**config.mk**
```make
export PLATFORM = asap7
export DESIGN_NAME = spi_slave_sync
export DESIGN_NICKNAME = d
export VERILOG_FILES = /design/src/rtl/spi_slave_pkg.sv /design/src/rtl/spi_sync_edge.sv /design/src/rtl/spi_slave_sync.sv
export SDC_FILE = /design/constraint.sdc
export NUM_CORES = 1
export LEC_CHECK = 0
export BUFFER_PORTS_ARGS = -buffer_cell BUFx4_ASAP7_75t_R
export CAP_MARGIN = 0
export CORE_MARGIN = 1
export CORE_UTILIZATION = 35
export CORNER = BC
export DETAILED_ROUTE_END_ITERATION = 8
export SYNTH_ARGS = -nofsm -noshare
export SYNTH_HDL_FRONTEND = slang
export SYNTH_SLANG_ARGS = --single-unit
```
**constraint.sdc**
```tcl
# times in ps, capacitances in fF
create_clock -name clk -period 230 [get_ports clk]
set_clock_uncertainty 15 [all_clocks]
set_input_delay 23 -clock clk [delete_from_list [all_inputs] [get_ports clk]]
set_output_delay 23 -clock clk [all_outputs]
set_load 0.5 [all_outputs]
```
**src/rtl/spi_slave_pkg.sv**
```systemverilog
// spi_slave_pkg: shared SPI slave types (mode struct, FSM state) and shift-edge selection helpers.
package spi_slave_pkg;
  typedef struct packed {
    logic cpol;
    logic cpha;
  } spi_mode_t;
  typedef enum logic [1:0] {IDLE, LOAD, SHIFT} state_t;
  localparam logic EDGE_LEAD  = 1'b0;
  localparam logic EDGE_TRAIL = 1'b1;
  function automatic logic shift_edge(input spi_mode_t m);
    return m.cpha ? EDGE_LEAD : EDGE_TRAIL;
  endfunction
endpackage

```
**src/rtl/spi_sync_edge.sv**
```systemverilog
// spi_sync_edge: multi-flop synchroniser for an asynchronous pin with rise/fall pulses on the synchronised level.
module spi_sync_edge #(
  parameter int STAGES = 2
) (
  input  logic clk,
  input  logic rst_n,
  input  logic d,
  output logic rise,
  output logic fall
);
  logic [STAGES-1:0] s;
  logic p;
  always_ff @(posedge clk or negedge rst_n)
    if (!rst_n) begin
      s <= '0;
      p <= 1'b0;
    end else begin
      s <= {s[STAGES-2:0], d};
      p <= s[STAGES-1];
    end
  assign rise = s[STAGES-1] & ~p;
  assign fall = ~s[STAGES-1] & p;
endmodule

```
**src/rtl/spi_slave_sync.sv**
```systemverilog
// spi_slave_sync: clk-oversampled SPI slave, runtime mode 0-3, back-to-back WIDTH-bit words.
// Define SPI_SLAVE_LSB_FIRST_EN to add the lsb_first input (latched per frame).
module spi_slave_sync
  import spi_slave_pkg::*;
#(
  parameter int WIDTH = 8,
  parameter int SYNC_STAGES = 2,
  parameter logic [WIDTH-1:0] TX_IDLE = '0
) (
  input  logic             clk,
  input  logic             rst_n,
  input  logic             cpol,
  input  logic             cpha,
`ifdef SPI_SLAVE_LSB_FIRST_EN
  input  logic             lsb_first,
`endif
  input  logic             sck,
  input  logic             cs_n,
  input  logic             mosi,
  output logic             miso,
  output logic             miso_oe,
  input  logic [WIDTH-1:0] tx_data,
  input  logic             tx_valid,
  output logic             tx_ready,
  output logic [WIDTH-1:0] rx_data,
  output logic             rx_valid,
  output logic             rx_first,
  output logic             busy,
  output logic             tx_underrun,
  output logic             frame_done,
  output logic             rx_partial
);
  localparam int CW = $clog2(WIDTH);
  function automatic logic head(input logic [WIDTH-1:0] w, input logic lsb);
    return lsb ? w[0] : w[WIDTH-1];
  endfunction
  function automatic logic [WIDTH-1:0] adv(input logic [WIDTH-1:0] w, input logic lsb);
    return lsb ? w >> 1 : w << 1;
  endfunction
  logic sck_rise, sck_fall, cs_rise, cs_fall, mosi_q;
  logic [SYNC_STAGES-1:0] mosi_s;
  state_t state_q, state_d;
  spi_mode_t mode_q;
  logic lsb_q;
  logic [WIDTH-1:0] hold_q, tx_sh, rx_sh, new_word, tx_src, rx_nxt;
  logic [CW-1:0] cnt;
  logic first_q, load_pend;
  logic lead, trail, in_shift, shf_lead, smp, shf, start, stop, take, word_end;
  spi_sync_edge #(.STAGES(SYNC_STAGES)) u_sck (
    .clk(clk), .rst_n(rst_n), .d(sck), .rise(sck_rise), .fall(sck_fall)
  );
  spi_sync_edge #(.STAGES(SYNC_STAGES)) u_cs (
    .clk(clk), .rst_n(rst_n), .d(cs_n), .rise(cs_rise), .fall(cs_fall)
  );
  always_ff @(posedge clk or negedge rst_n)
    if (!rst_n) mosi_s <= '0;
    else mosi_s <= {mosi_s[SYNC_STAGES-2:0], mosi};
  assign mosi_q = mosi_s[SYNC_STAGES-1];
`ifdef SPI_SLAVE_LSB_FIRST_EN
  always_ff @(posedge clk or negedge rst_n)
    if (!rst_n) lsb_q <= 1'b0;
    else if (start) lsb_q <= lsb_first;
`else
  assign lsb_q = 1'b0;
`endif
  // cs sync resets low so a cs_n already low at reset release is not taken as a fresh fall
  assign start    = (state_q == IDLE) & cs_fall;
  assign stop     = (state_q != IDLE) & cs_rise;
  assign busy     = state_q != IDLE;
  assign miso_oe  = state_q != IDLE;
  assign lead     = mode_q.cpol ? sck_fall : sck_rise;
  assign trail    = mode_q.cpol ? sck_rise : sck_fall;
  assign in_shift = (state_q == SHIFT) & ~cs_rise;
  assign shf_lead = shift_edge(mode_q) == EDGE_LEAD;
  assign shf      = in_shift & (shf_lead ? lead : trail);
  assign smp      = in_shift & (shf_lead ? trail : lead);
  assign word_end = smp & (cnt == CW'(WIDTH - 1));
  assign take     = start | (shf & load_pend);
  assign new_word = tx_ready ? TX_IDLE : hold_q;
  assign tx_src   = load_pend ? new_word : (mode_q.cpha ? tx_sh : adv(tx_sh, lsb_q));
  assign rx_nxt   = lsb_q ? {mosi_q, rx_sh[WIDTH-1:1]} : {rx_sh[WIDTH-2:0], mosi_q};
  always_comb begin
    state_d = stop ? IDLE : start ? LOAD : (state_q == LOAD) ? SHIFT : state_q;
  end
  always_ff @(posedge clk or negedge rst_n)
    if (!rst_n) state_q <= IDLE;
    else state_q <= state_d;
  always_ff @(posedge clk or negedge rst_n)
    if (!rst_n) begin
      miso        <= 1'b0;
      tx_ready    <= 1'b1;
      hold_q      <= '0;
      tx_sh       <= '0;
      rx_sh       <= '0;
      rx_data     <= '0;
      rx_valid    <= 1'b0;
      rx_first    <= 1'b0;
      tx_underrun <= 1'b0;
      frame_done  <= 1'b0;
      rx_partial  <= 1'b0;
      cnt         <= '0;
      first_q     <= 1'b0;
      load_pend   <= 1'b0;
      mode_q      <= '0;
    end else begin
      rx_valid    <= word_end;
      rx_first    <= word_end & first_q;
      tx_underrun <= take & tx_ready;
      frame_done  <= stop;
      rx_partial  <= stop & (cnt != '0);
      if (tx_valid && tx_ready) begin
        hold_q   <= tx_data;
        tx_ready <= 1'b0;
      end else if (take) tx_ready <= 1'b1;
      if (stop) begin
        cnt       <= '0;
        load_pend <= 1'b0;
      end else if (start) begin
        mode_q    <= {cpol, cpha};
        tx_sh     <= new_word;
        first_q   <= 1'b1;
        cnt       <= '0;
        load_pend <= 1'b0;
      end else begin
        if (state_q == LOAD && !mode_q.cpha) miso <= head(tx_sh, lsb_q);
        if (smp) begin
          rx_sh <= rx_nxt;
          cnt   <= word_end ? '0 : cnt + CW'(1);
        end
        if (word_end) begin
          rx_data   <= rx_nxt;
          first_q   <= 1'b0;
          load_pend <= 1'b1;
        end
        // cpha=0 keeps the bit on the wire at the head; cpha=1 drives the head then advances
        if (shf) begin
          tx_sh     <= mode_q.cpha ? adv(tx_src, lsb_q) : tx_src;
          miso      <= head(tx_src, lsb_q);
          load_pend <= 1'b0;
        end
      end
    end
endmodule

```
==> results of run 1 <==
-- power groups by stage --
stage	registers [W]	logic [W]	clock network (W)
3_5_place_dp	0.000531	0.000485	0
6_report	0.000521	0.000526	0.000175
2_1_floorplan	0.000516	0.000430	0
5_1_grt	0.000529	0.000552	0.000188
4_1_cts	0.000522	0.000524	0.000179
3_3_place_gp	0.000531	0.000481	0
-- stage by stage --
| stage | setup slack (ps) | util | instance area [um^2] |
|---|---|---|---|
| 3_3_place_gp | 33.2 | 0.426 | 45.8 |
| 3_5_place_dp | 30.6 | 0.426 | 45.8 |
| 2_1_floorplan | 32.1 | - | 41.2 |
| 5_1_grt | 15.7 | 0.467 | 50.2 |
| 4_1_cts | 23.6 | 0.464 | 49.9 |
| 6_report | 19.7 | 0.467 | 50.2 |
-- synth_stat cells, drive strengths merged --
cell	n	area [um^2]
AND4	1	0.102
NAND2	10	0.875
XOR2	1	0.175
NOR2	8	0.758
AOI21	7	0.816
OA21	30	3.06
TIEHI	1	0.0437
AO33	1	0.146
XNOR2	1	0.175
BUF	15	1.36
OR3	21	1.84
AO32	3	0.350
OR2	1	0.0875
DFFASRHQN	55	20.8
AO21	19	1.66
AND3	16	1.53
AND2	6	0.525
INV	43	1.90
OAI21	8	0.933
OA211	12	1.40
AO22	2	0.277
-- flip-flops by register name, indices dropped and copies added, names as in the netlist, 3 cells and up --
signal / flops
rx_data: 8
rx_sh: 7
tx_sh: 8
hold_q: 8
cnt: 3
-- critical path: cells and delay by family (launching register included) --
kind	cells	cell delay, ps
and+or+nand+nor	1	21
AOI/OAI and AO/OA	3	47
xor gates and xnor gates	1	23
DFF	1	59
buffers and inverters	1	23
-- layout by cell type (no fill, tap or decap), types with 3 or more instances in the layout --
cell / n
BUFx2: 55
OAI21x1: 8
AO21x1: 19
OA21x2: 30
DFFASRHQNx1: 55
NOR2x1: 7
TIEHIx1: 55
AO32x1: 3
OR3x1: 21
INVx1: 42
AND3x1: 14
AND2x2: 6
AOI21x1: 7
BUFx4: 32
BUFx3: 4
NAND2x1: 10
OA211x2: 12
-- metal layers --
| layer | up-vias | routed length [um] |
|---|---|---|
| M1 | 1075 | - |
| M2 | 1479 | 260 |
| M3 | 100 | 340 |
| M4 | 28 | 46 |
| M5 | 0 | 28 |
| M6 | 0 | 0 |
| M7 | - | 0 |
-- cell type report --
| type | count | area share |
|---|---|---|
| tap | 76 | 0.0441 |
| multi-input combinational | 147 | 0.293 |
| sequential | 55 | 0.415 |
| tie | 55 | 0.0479 |
| inverter | 43 | 0.0378 |
| clock buffer | 6 | 0.0107 |
| clock inverter | 2 | 0.00349 |
| timing repair buffer | 87 | 0.148 |
-- repair_timing --
| item | 4_1_cts | 5_1_grt |
|---|---|---|
| hold buffers | 46 | 4 |
| setup endpoints to repair | 0 | 0 |
| endpoints found under the hold margin | 69 | 4 |
| setup buffers | 0 | 0 |
-- worst min path at each step --
| stage | from | endpoint | slack [ps] | depth (start not counted) |
|---|---|---|---|---|
| floorplan | rst_n | tx_ready | -18 | 0 |
| global route | tx_valid | tx_ready | 0.9 | 4 |
| detailed placement | cs_n | u_cs.s[0] | 14 | 1 |
| finish | rst_n | tx_ready | 4 | 5 |
| global placement | sck | u_sck.s[0] | 14 | 1 |
| CTS | tx_data[2] | hold_q[2] | 0.6 | 4 |
-- cells by family (layout without fill, tap and decap cells) --
group                     after synthesis  after routing
and+or+nand+nor                        63             63
buffers and inverters                  58            138
DFF                                    55             55
xor gates and xnor gates                2              2
AOI/OAI and AO/OA                      82             82
other                                   1             55
==> impl_results.md, run 1 <==
- RSZ-0062 raised after global routing: false
- Synth warn: 1
- Ratio of final minimum period to clock period: 0.914
- PD cells: 24,300 nW/um^2
- Hold slack: 4.11 ps
- DRT Pass-1 Iters: 3
- R2R Setup Slk: 20 ps
- Placed insts: 413
- TritonCTS clock tree: built
- Main combinational cell family by area after synthesis: compound AO/OA/AOI/OAI gates
- Leakage power: 24.0 nW
- Crit Path Max Fanout: 28
- Routed Antenna Nets: 0
- P_int: 0.000781 W
- Sw Share: 0.361
- Worst slew margin: 0.459
- Final WL: 675 um
- Mapped Avg Cell Area: 0.149 um^2
- Worst slew pin tran: 173 ps
- Seq/Total Area, Yosys: 0.537
- CTS buffer count: 5
- Gr usage total: 0.0549
- Die Ht: 12.5 um
- Vias: 2,682
- M3 usage: 0.110
- Post-route DRC: 0
- Highest clock rate: 4760 MHz
- Max Cap Violations: 0
- I/O pin cnt: 33
- Compound-Gate Fraction of Synth Area: 0.223
- DP HPWL: 438 um
- Avg WL per Cell: 1.43 um
- Worst r2r src: mode_q[1]
- M4 usage: 0.0159
- GR Util M2: 0.121
- Overall power: 0.00122 W
- Max Buffers Root-to-Sink: 2
- Die area: 157 um^2
- Crit path DAT: 227 ps
- CP peak stage delay: 59 ps
- Reg2reg end: cnt[2]
- Vias in the first global route: 2,458
- CP max-delay cell: DFFASRHQNx1
- Core area: 107 um^2
- CP Launch Point: mode_q[1]
- CTS root buf: BUFx2
- Simple-Gate Fraction of Synth Area: 0.147
- Fin. Hold Viols: 0
- Critical path class: flip-flop to flip-flop
- Worst-case reg-to-reg path depth: 6
- Antenna diode count: 0
- Maximum vdd drop: 6.49 mV
- Synth-to-Final Area Change: 29.2%
- Crit path required time: 247 ps
- Final setup viols: 0
- HP Class: primary input to asynchronous set/reset pin
- Largest net degree at the start of global routing: 55
- Clock power share: 0.143
- Total grt overflow: 0
- Share of layout cells above drive strength 1: 0.380
- Latest clock arrival within the worst-skew pair: 45 ps
- Most frequent cell on the critical path: OAI21x1
- Xor and xnor fraction of the mapped netlist area: 0.00901
- CTS H-tree lvls: 2
- FF+latch count, synth: 55
- Unique masters post-synth: 28
- Comb power frac: 0.430
- Syn Inst Count: 261
- Final #Nets: 410
- Input/output buffers: 32
- Worst Setup EP: cnt[2]
- Sum Neg Setup Slack: 0 ps
- Mapped Area: 38.9 um^2
- Num rows: 38
- Initial core utilization: 0.362
- Starting DRT DRC Count: 52
- Ordered cell list for the critical path: XNOR2x1 > AND3x1 > OAI21x1 > BUFx6f > OAI21x1 > OA211x2
- Gpl congestion: 0.516
- Storage element area: 20.8 um^2
- First-pass GRT wire length: 1100 um
- Min Tclk post-route: 210 ps
- Vias per cell: 5.69
- CP endpoint kind: flip-flop
- # clock sinks: 55
- CTS clk-pin slew, worst paths: 38 ps
- Startpoint types: flip-flop
- Status: finished, final reports clean
- GRT busiest layer: M2
- Fill cells: 605
- Area share of fa/ha/maj cells after synthesis: 0
- DIE WIDTH: 12.5 um
- Non-Filler Instances: 471
- Sequential share of power: 0.427
- Multi-input gate area: 14.7 um^2
- Post-CTS Resized: 0
- Sw Pwr: 0.000442 W
- Max-slew violation count: 0
No activity file was read; power rests on OpenSTA's default activity.
==> run 2, diff against run 1 <==
--- a/config.mk
+++ b/config.mk
@@ -13,4 +13,6 @@
 export DETAILED_ROUTE_END_ITERATION = 8
 export SYNTH_ARGS = -nofsm -noshare
 export SYNTH_HDL_FRONTEND = slang
+export SYNTH_HIERARCHICAL = 1
+export SYNTH_MINIMUM_KEEP_SIZE = 0
 export SYNTH_SLANG_ARGS = --single-unit
==> impl_results.md, run 2 <==
- Sw Pwr: 0.000422 W
- Post-synth top area share: 0.533
- Avg WL per Cell: 1.39 um
- Sw Share: 0.359
- Leakage power: 24.0 nW
- Vias in the first global route: 2,490
- Vias per cell: 5.52
- DIE WIDTH: 12.6 um
- Top-count cell post-synth: DFFASRHQNx1
- Mapped Area: 39.1 um^2
- Maximum vdd drop: 6.12 mV
- Clock power share: 0.153
- Routed Antenna Nets: 0
- PD cells: 23,400 nW/um^2
- Vias: 2,557
- Crit path DAT: 235 ps
- P_int: 0.000753 W
- Final WL: 644 um
- Fin. Hold Viols: 0
- Area share of fa/ha/maj cells after synthesis: 0
- Storage element area: 20.8 um^2
- Share of layout cells above drive strength 1: 0.370
- Compound-Gate Fraction of Synth Area: 0.199
- Status: finished, final reports clean
- RSZ-0062 raised after global routing: false
- CTS root buf: BUFx2
- Largest net degree at the start of global routing: 36
- First-pass GRT wire length: 1120 um
- Die area: 158 um^2
- Xor and xnor fraction of the mapped netlist area: 0.00820
- Fill cells: 558
- Synth area leader: DFFASRHQNx1
- CTS H-tree lvls: 2
- Hold_sp: cpol
- Max Cap Violations: 0
- TritonCTS clock tree: built
- Synth warn: 34
- Most used DFF post-synth: DFFASRHQNx1
- Syn Inst Count: 256
- FF+latch count, synth: 55
- Sum Neg Setup Slack: 0 ps
- Antenna diode count: 0
- CTS buffer count: 5
- HP Class: primary input to flip-flop
- Critical path class: flip-flop to flip-flop
- Die Ht: 12.6 um
- Async S/R FF share, synth: 1.00
- Overall power: 0.00117 W
- Multi-input gate area: 14.8 um^2
- Final Instance Area: 50.2 um^2
- DP HPWL: 461 um
- Input/output buffers: 32
- Worst slew margin: 0.627
- CP peak stage delay: 53 ps
- Sequential share of power: 0.459
- Min Tclk post-route: 221 ps
- Seq/Total Area, Yosys: 0.533
- Placed cell areas: 46.4 um^2
- Final setup viols: 0
- Num rows: 38
- Initial core utilization: 0.362
- Total grt overflow: 0
- Ratio of final minimum period to clock period: 0.959
- Synth top cells by count: 55 x DFFASRHQNx1, 37 x INVx1, 23 x AND2x2, 21 x AO21x1
- DRT Pass-1 Iters: 3
- Core area: 108 um^2
- Comb power frac: 0.388
- # clock sinks: 55
- CTS clk-pin slew, worst paths: 35 ps
- Starting DRT DRC Count: 36
- Ordered cell list for the critical path: INVx4 > AND2x4 > NAND2x1 > OA211x2 > OR4x1 > BUFx3 > AND2x2 > AOI21x1
- Max Buffers Root-to-Sink: 2
- Most frequent cells in the layout: 55 x DFFASRHQNx1, 55 x TIEHIx1, 46 x BUFx2
- CP endpoint kind: flip-flop
- Gpl congestion: 0.495
- Max-slew violation count: 0
- Unique masters post-synth: 32
- CP max-delay cell: DFFASRHQNx1
- Synth-to-Final Area Change: 28.4%
- Mapped Avg Cell Area: 0.153 um^2
- CP Launch Point: u_sck/s[1]
- Highest clock rate: 4530 MHz
- Worst r2r src: u_sck/s[1]
- Latest clock arrival within the worst-skew pair: 43 ps
- Main combinational cell family by area after synthesis: compound AO/OA/AOI/OAI gates
- Crit Path Max Fanout: 10
- Largest registers: hold_q x8, rx_data x8, tx_sh x8
- Simple-Gate Fraction of Synth Area: 0.171
- Crit path required time: 244 ps
- Final #Nets: 402
- Post-route DRC: 0
- Startpoint types: flip-flop
- Worst slew pin tran: 119 ps
- Synth top area cells: DFFASRHQNx1 53%, AOI21x1 5.4%, AND2x2 5.1%
- Gr usage total: 0.0516
- I/O pin cnt: 33
-- run 2: cell types whose count changed in the layout (fill, tap and decap cells not counted), moves of 4 or more --
cell	previous run	this run
AND2x2	6	23
AND3x1	14	3
AO221x1	0	4
AOI21x1	7	18
BUFx2	55	46
BUFx3	4	11
INVx1	42	37
NOR2x1	7	13
OA211x2	12	6
OA21x2	30	9
OAI21x1	8	4
OR2x2	1	5
-- run 2: timing repair --
| item | 4_1_cts | 5_1_grt |
|---|---|---|
| setup endpoints to repair | 0 | 1 |
| hold buffers | 35 | 4 |
| hold endpoints to repair | 49 | 4 |
| setup buffers | 0 | 2 |
| gates resized for setup | 0 | 0 |
-- run 2: final timing paths --
| kind | end | slack, ps | cells past startpoint |
|---|---|---|---|
| hold reg to reg | mosi_s[1] | 14 | 1 |
| max in group asynchronous | tx_ready | 128 | 4 |
| min in group asynchronous | rx_data[3] | 2 | 4 |
| hold / removal | mode_q[1] | 2 | 4 |
| setup / recovery | rx_data[0] | 9 | 8 |
| setup reg to reg | rx_data[0] | 9 | 8 |
-- run 2: power by group through the flow --
stage	Sequential [W]	Combinational, W	Clock (W)
6_report	0.000539	0.000456	0.000180
4_1_cts	0.000541	0.000456	0.000183
3_3_place_gp	0.000549	0.000436	0
2_1_floorplan	0.000529	0.000386	0
3_5_place_dp	0.000549	0.000440	0
5_1_grt	0.000549	0.000481	0.000194
-- run 2: cells by family after synthesis --
| logic type | Yosys count |
|---|---|
| and+or+nand+nor | 74 |
| AOI/OAI and AO/OA | 69 |
| DFF | 55 |
| buffers and inverters | 53 |
| other | 3 |
| xor gates and xnor gates | 2 |
-- run 2: through the flow --
step | std cells | util | worst slack, ps | hold WS, ps
CTS | 457 | 0.460 | 2.35 | 0.195
floorplan | 308 | - | 24.7 | -17.8
finish | 463 | 0.465 | 9.40 | 2.29
global route | 463 | 0.465 | 3.78 | 0.0554
global placement | 414 | 0.429 | 11.3 | 14.2
detailed placement | 414 | 0.429 | 9.32 | 14.3
-- run 2: layer usage --
layer  wire length [um]  global-route usage
M2                  268               0.116
M5                   15              0.0125
M7                    0                   0
M4                   38              0.0182
M6                    0                   0
M3                  322               0.105
-- run 2: cell type report --
cell class / count / share of cell area
Inverter: 41 / 0.0392
Sequential cell: 55 / 0.415
Tie cell: 55 / 0.0479
Timing Repair Buffer: 83 / 0.144
Tap cell: 76 / 0.0441
Multi-Input combinational cell: 145 / 0.295
Clock buffer: 8 / 0.0148
-- run 2: worst max-delay path, delay by kind of cell (launching register included) --
family          cells  cell delay [ps]
compound gates      2               38
buf+inv             2               31
flops               1               53
simple gates        4               67
==> run 3, diff against run 2 <==
--- a/config.mk
+++ b/config.mk
@@ -7,10 +7,13 @@
 export LEC_CHECK = 0
 export BUFFER_PORTS_ARGS = -buffer_cell BUFx4_ASAP7_75t_R
 export CAP_MARGIN = 0
+export CELL_PAD_IN_SITES_DETAIL_PLACEMENT = 1
+export CELL_PAD_IN_SITES_GLOBAL_PLACEMENT = 1
 export CORE_MARGIN = 1
 export CORE_UTILIZATION = 35
 export CORNER = BC
 export DETAILED_ROUTE_END_ITERATION = 8
+export PLACE_DENSITY_LB_ADDON = 0.1
 export SYNTH_ARGS = -nofsm -noshare
 export SYNTH_HDL_FRONTEND = slang
 export SYNTH_HIERARCHICAL = 1
==> impl_results.md, run 3 (synthesis results as in run 2) <==
- Status: finished, final reports clean
- Multi-input gate area: 14.8 um^2
- Worst r2r src: u_sck/s[1]
- Ratio of final minimum period to clock period: 0.952
- Die Ht: 12.6 um
- Avg WL per Cell: 1.49 um
- Latest clock arrival within the worst-skew pair: 46 ps
- I/O pin cnt: 33
- Critical path class: flip-flop to flip-flop
- HP Class: primary input to flip-flop
- CTS H-tree lvls: 2
- Die area: 158 um^2
- CP peak stage delay: 54 ps
- Starting DRT DRC Count: 57
- TritonCTS clock tree: built
- WP buf/inv: 2
- Worst slew margin: 0.421
- Vias in the first global route: 2,724
- # clock sinks: 55
- Non-Filler Instances: 472
- Final #Nets: 411
- Synth-to-Final Area Change: 30.4%
- Gpl congestion: 0.486
- Vias: 2,679
- Initial core utilization: 0.362
- Share of layout cells above drive strength 1: 0.384
- Input/output buffers: 32
- Gr usage total: 0.0578
- R2R Setup Slk: 11 ps
- Routed Antenna Nets: 0
- Worst setup margin: 11.0 ps
- Fill cells: 725
- Placed insts: 414
- CP max-delay cell: DFFASRHQNx1
- DP HPWL: 491 um
- Final WL: 702 um
- Num rows: 38
- WHS Endpoint: tx_ready
- Leakage power: 24.4 nW
- Overall power: 0.00121 W
- CP endpoint kind: flip-flop
- DRT Pass-1 Iters: 2
- First-pass GRT wire length: 1230 um
- Final setup viols: 0
- Min Tclk post-route: 219 ps
- Post-route DRC: 0
- Startpoint types: flip-flop
- Largest net degree at the start of global routing: 55
- PD cells: 23,600 nW/um^2
- Hold_sp: tx_valid
- Hold Crit Depth: 5
- Max Cap Violations: 0
- Largest registers: hold_q x8, rx_data x8, tx_sh x8
- Sum Neg Setup Slack: 0 ps
- Crit path required time: 247 ps
- Total grt overflow: 0
- Maximum vdd drop: 5.61 mV
- CTS clk-pin slew, worst paths: 38 ps
- Fin. Hold Viols: 0
- Vias per cell: 5.68
- Worst-case reg-to-reg path depth: 8
- RSZ-0062 raised after global routing: false
- Reg2reg end: rx_data[0]
- Critical path's top delay family: simple AND/OR/NAND/NOR gates
- Place WS: 7.67 ps
- Crit path DAT: 236 ps
- Ordered cell list for the critical path: INVx4 > AND2x4 > NAND2x1 > OA211x2 > OR4x1 > BUFx3 > AND2x2 > AOI21x1
- Storage element area: 20.8 um^2
- CTS buffer count: 5
- Worst slew pin tran: 185 ps
- M4 wire length: 34 um
- Core area: 108 um^2
- Max Buffers Root-to-Sink: 2
- Routed length on M2: 290 um
- Crit Path Max Fanout: 10
- Antenna diode count: 0
- Highest clock rate: 4570 MHz
- WL M3: 356 um
- Most frequent cells in the layout: 55 x DFFASRHQNx1, 55 x TIEHIx1, 54 x BUFx2
- CTS root buf: BUFx2
- Max-slew violation count: 0
- DIE WIDTH: 12.6 um
==> run 3: changes by cell type in the layout (fill, tap and decap cells not counted), sizes merged <==
cell,change
CKINVDC,+1
INV,+2
BUF,+6
==> run 3: timing repair <==
action,in CTS,in global routing
endpoints found under the setup margin,0,1
gates resized for setup,0,0
hold buffers,49,0
setup buffers,0,1
hold endpoints to repair,69,0
==> run 3: area by class of cell <==
class,count,area share
Multi-Input combinational cell,145,0.290
Sequential cell,55,0.409
Clock buffer,5,0.00715
Timing Repair Buffer,92,0.154
Tap cell,76,0.0435
Inverter,41,0.0386
Clock inverter,3,0.0103
Tie cell,55,0.0472
==> run 3: report_power, final <==
part / switching [W] / internal [W] / leakage (nW)
clock: 0.000132 / 0.0000440 / 0.474
combinational: 0.000218 / 0.000272 / 17.7
sequential: 0.000104 / 0.000435 / 6.17
==> run 3: worst max path at each step <==
| stage | startpoint | end | slack [ps] | depth (start not counted) |
|---|---|---|---|---|
| 6_report | u_sck/s[1] | rx_data[0] | 11 | 8 |
| 5_1_grt | u_sck/s[1] | rx_data[7] | 6 | 8 |
| 4_1_cts | u_sck/s[1] | load_pend | 2 | 8 |
| 3_5_place_dp | u_sck/s[1] | load_pend | 8 | 8 |
| 3_3_place_gp | u_sck/s[1] | load_pend | 10 | 8 |
| 2_1_floorplan | u_sck/s[1] | cnt[2] | 25 | 8 |
==> run 3: tightest hold or removal path: cells and delay by family <==
kind | cells | cell delay (ps)
buffers and inverters | 3 | 40
AO/OA/AOI/OAI | 1 | 12
AND/OR/NAND/NOR | 1 | 7
==> run 3: metrics by stage <==
step	instance area [um^2]	utilization	hold slack, ps
floorplan	41.4	-	-17.8
global placement	46.4	0.429	14.3
detailed placement	46.4	0.429	14.3
CTS	50.8	0.471	5.69
global route	51.0	0.472	6.13
finish	51.0	0.472	8.05
==> run 3: metal layers <==
layer	track usage	vias to the layer above	part of all wire
M1	-	1053	-
M2	0.124	1529	0.41
M3	0.121	76	0.51
M4	0.0187	21	0.048
M5	0.0178	0	0.030
M6	0	0	0
M7	0	-	0
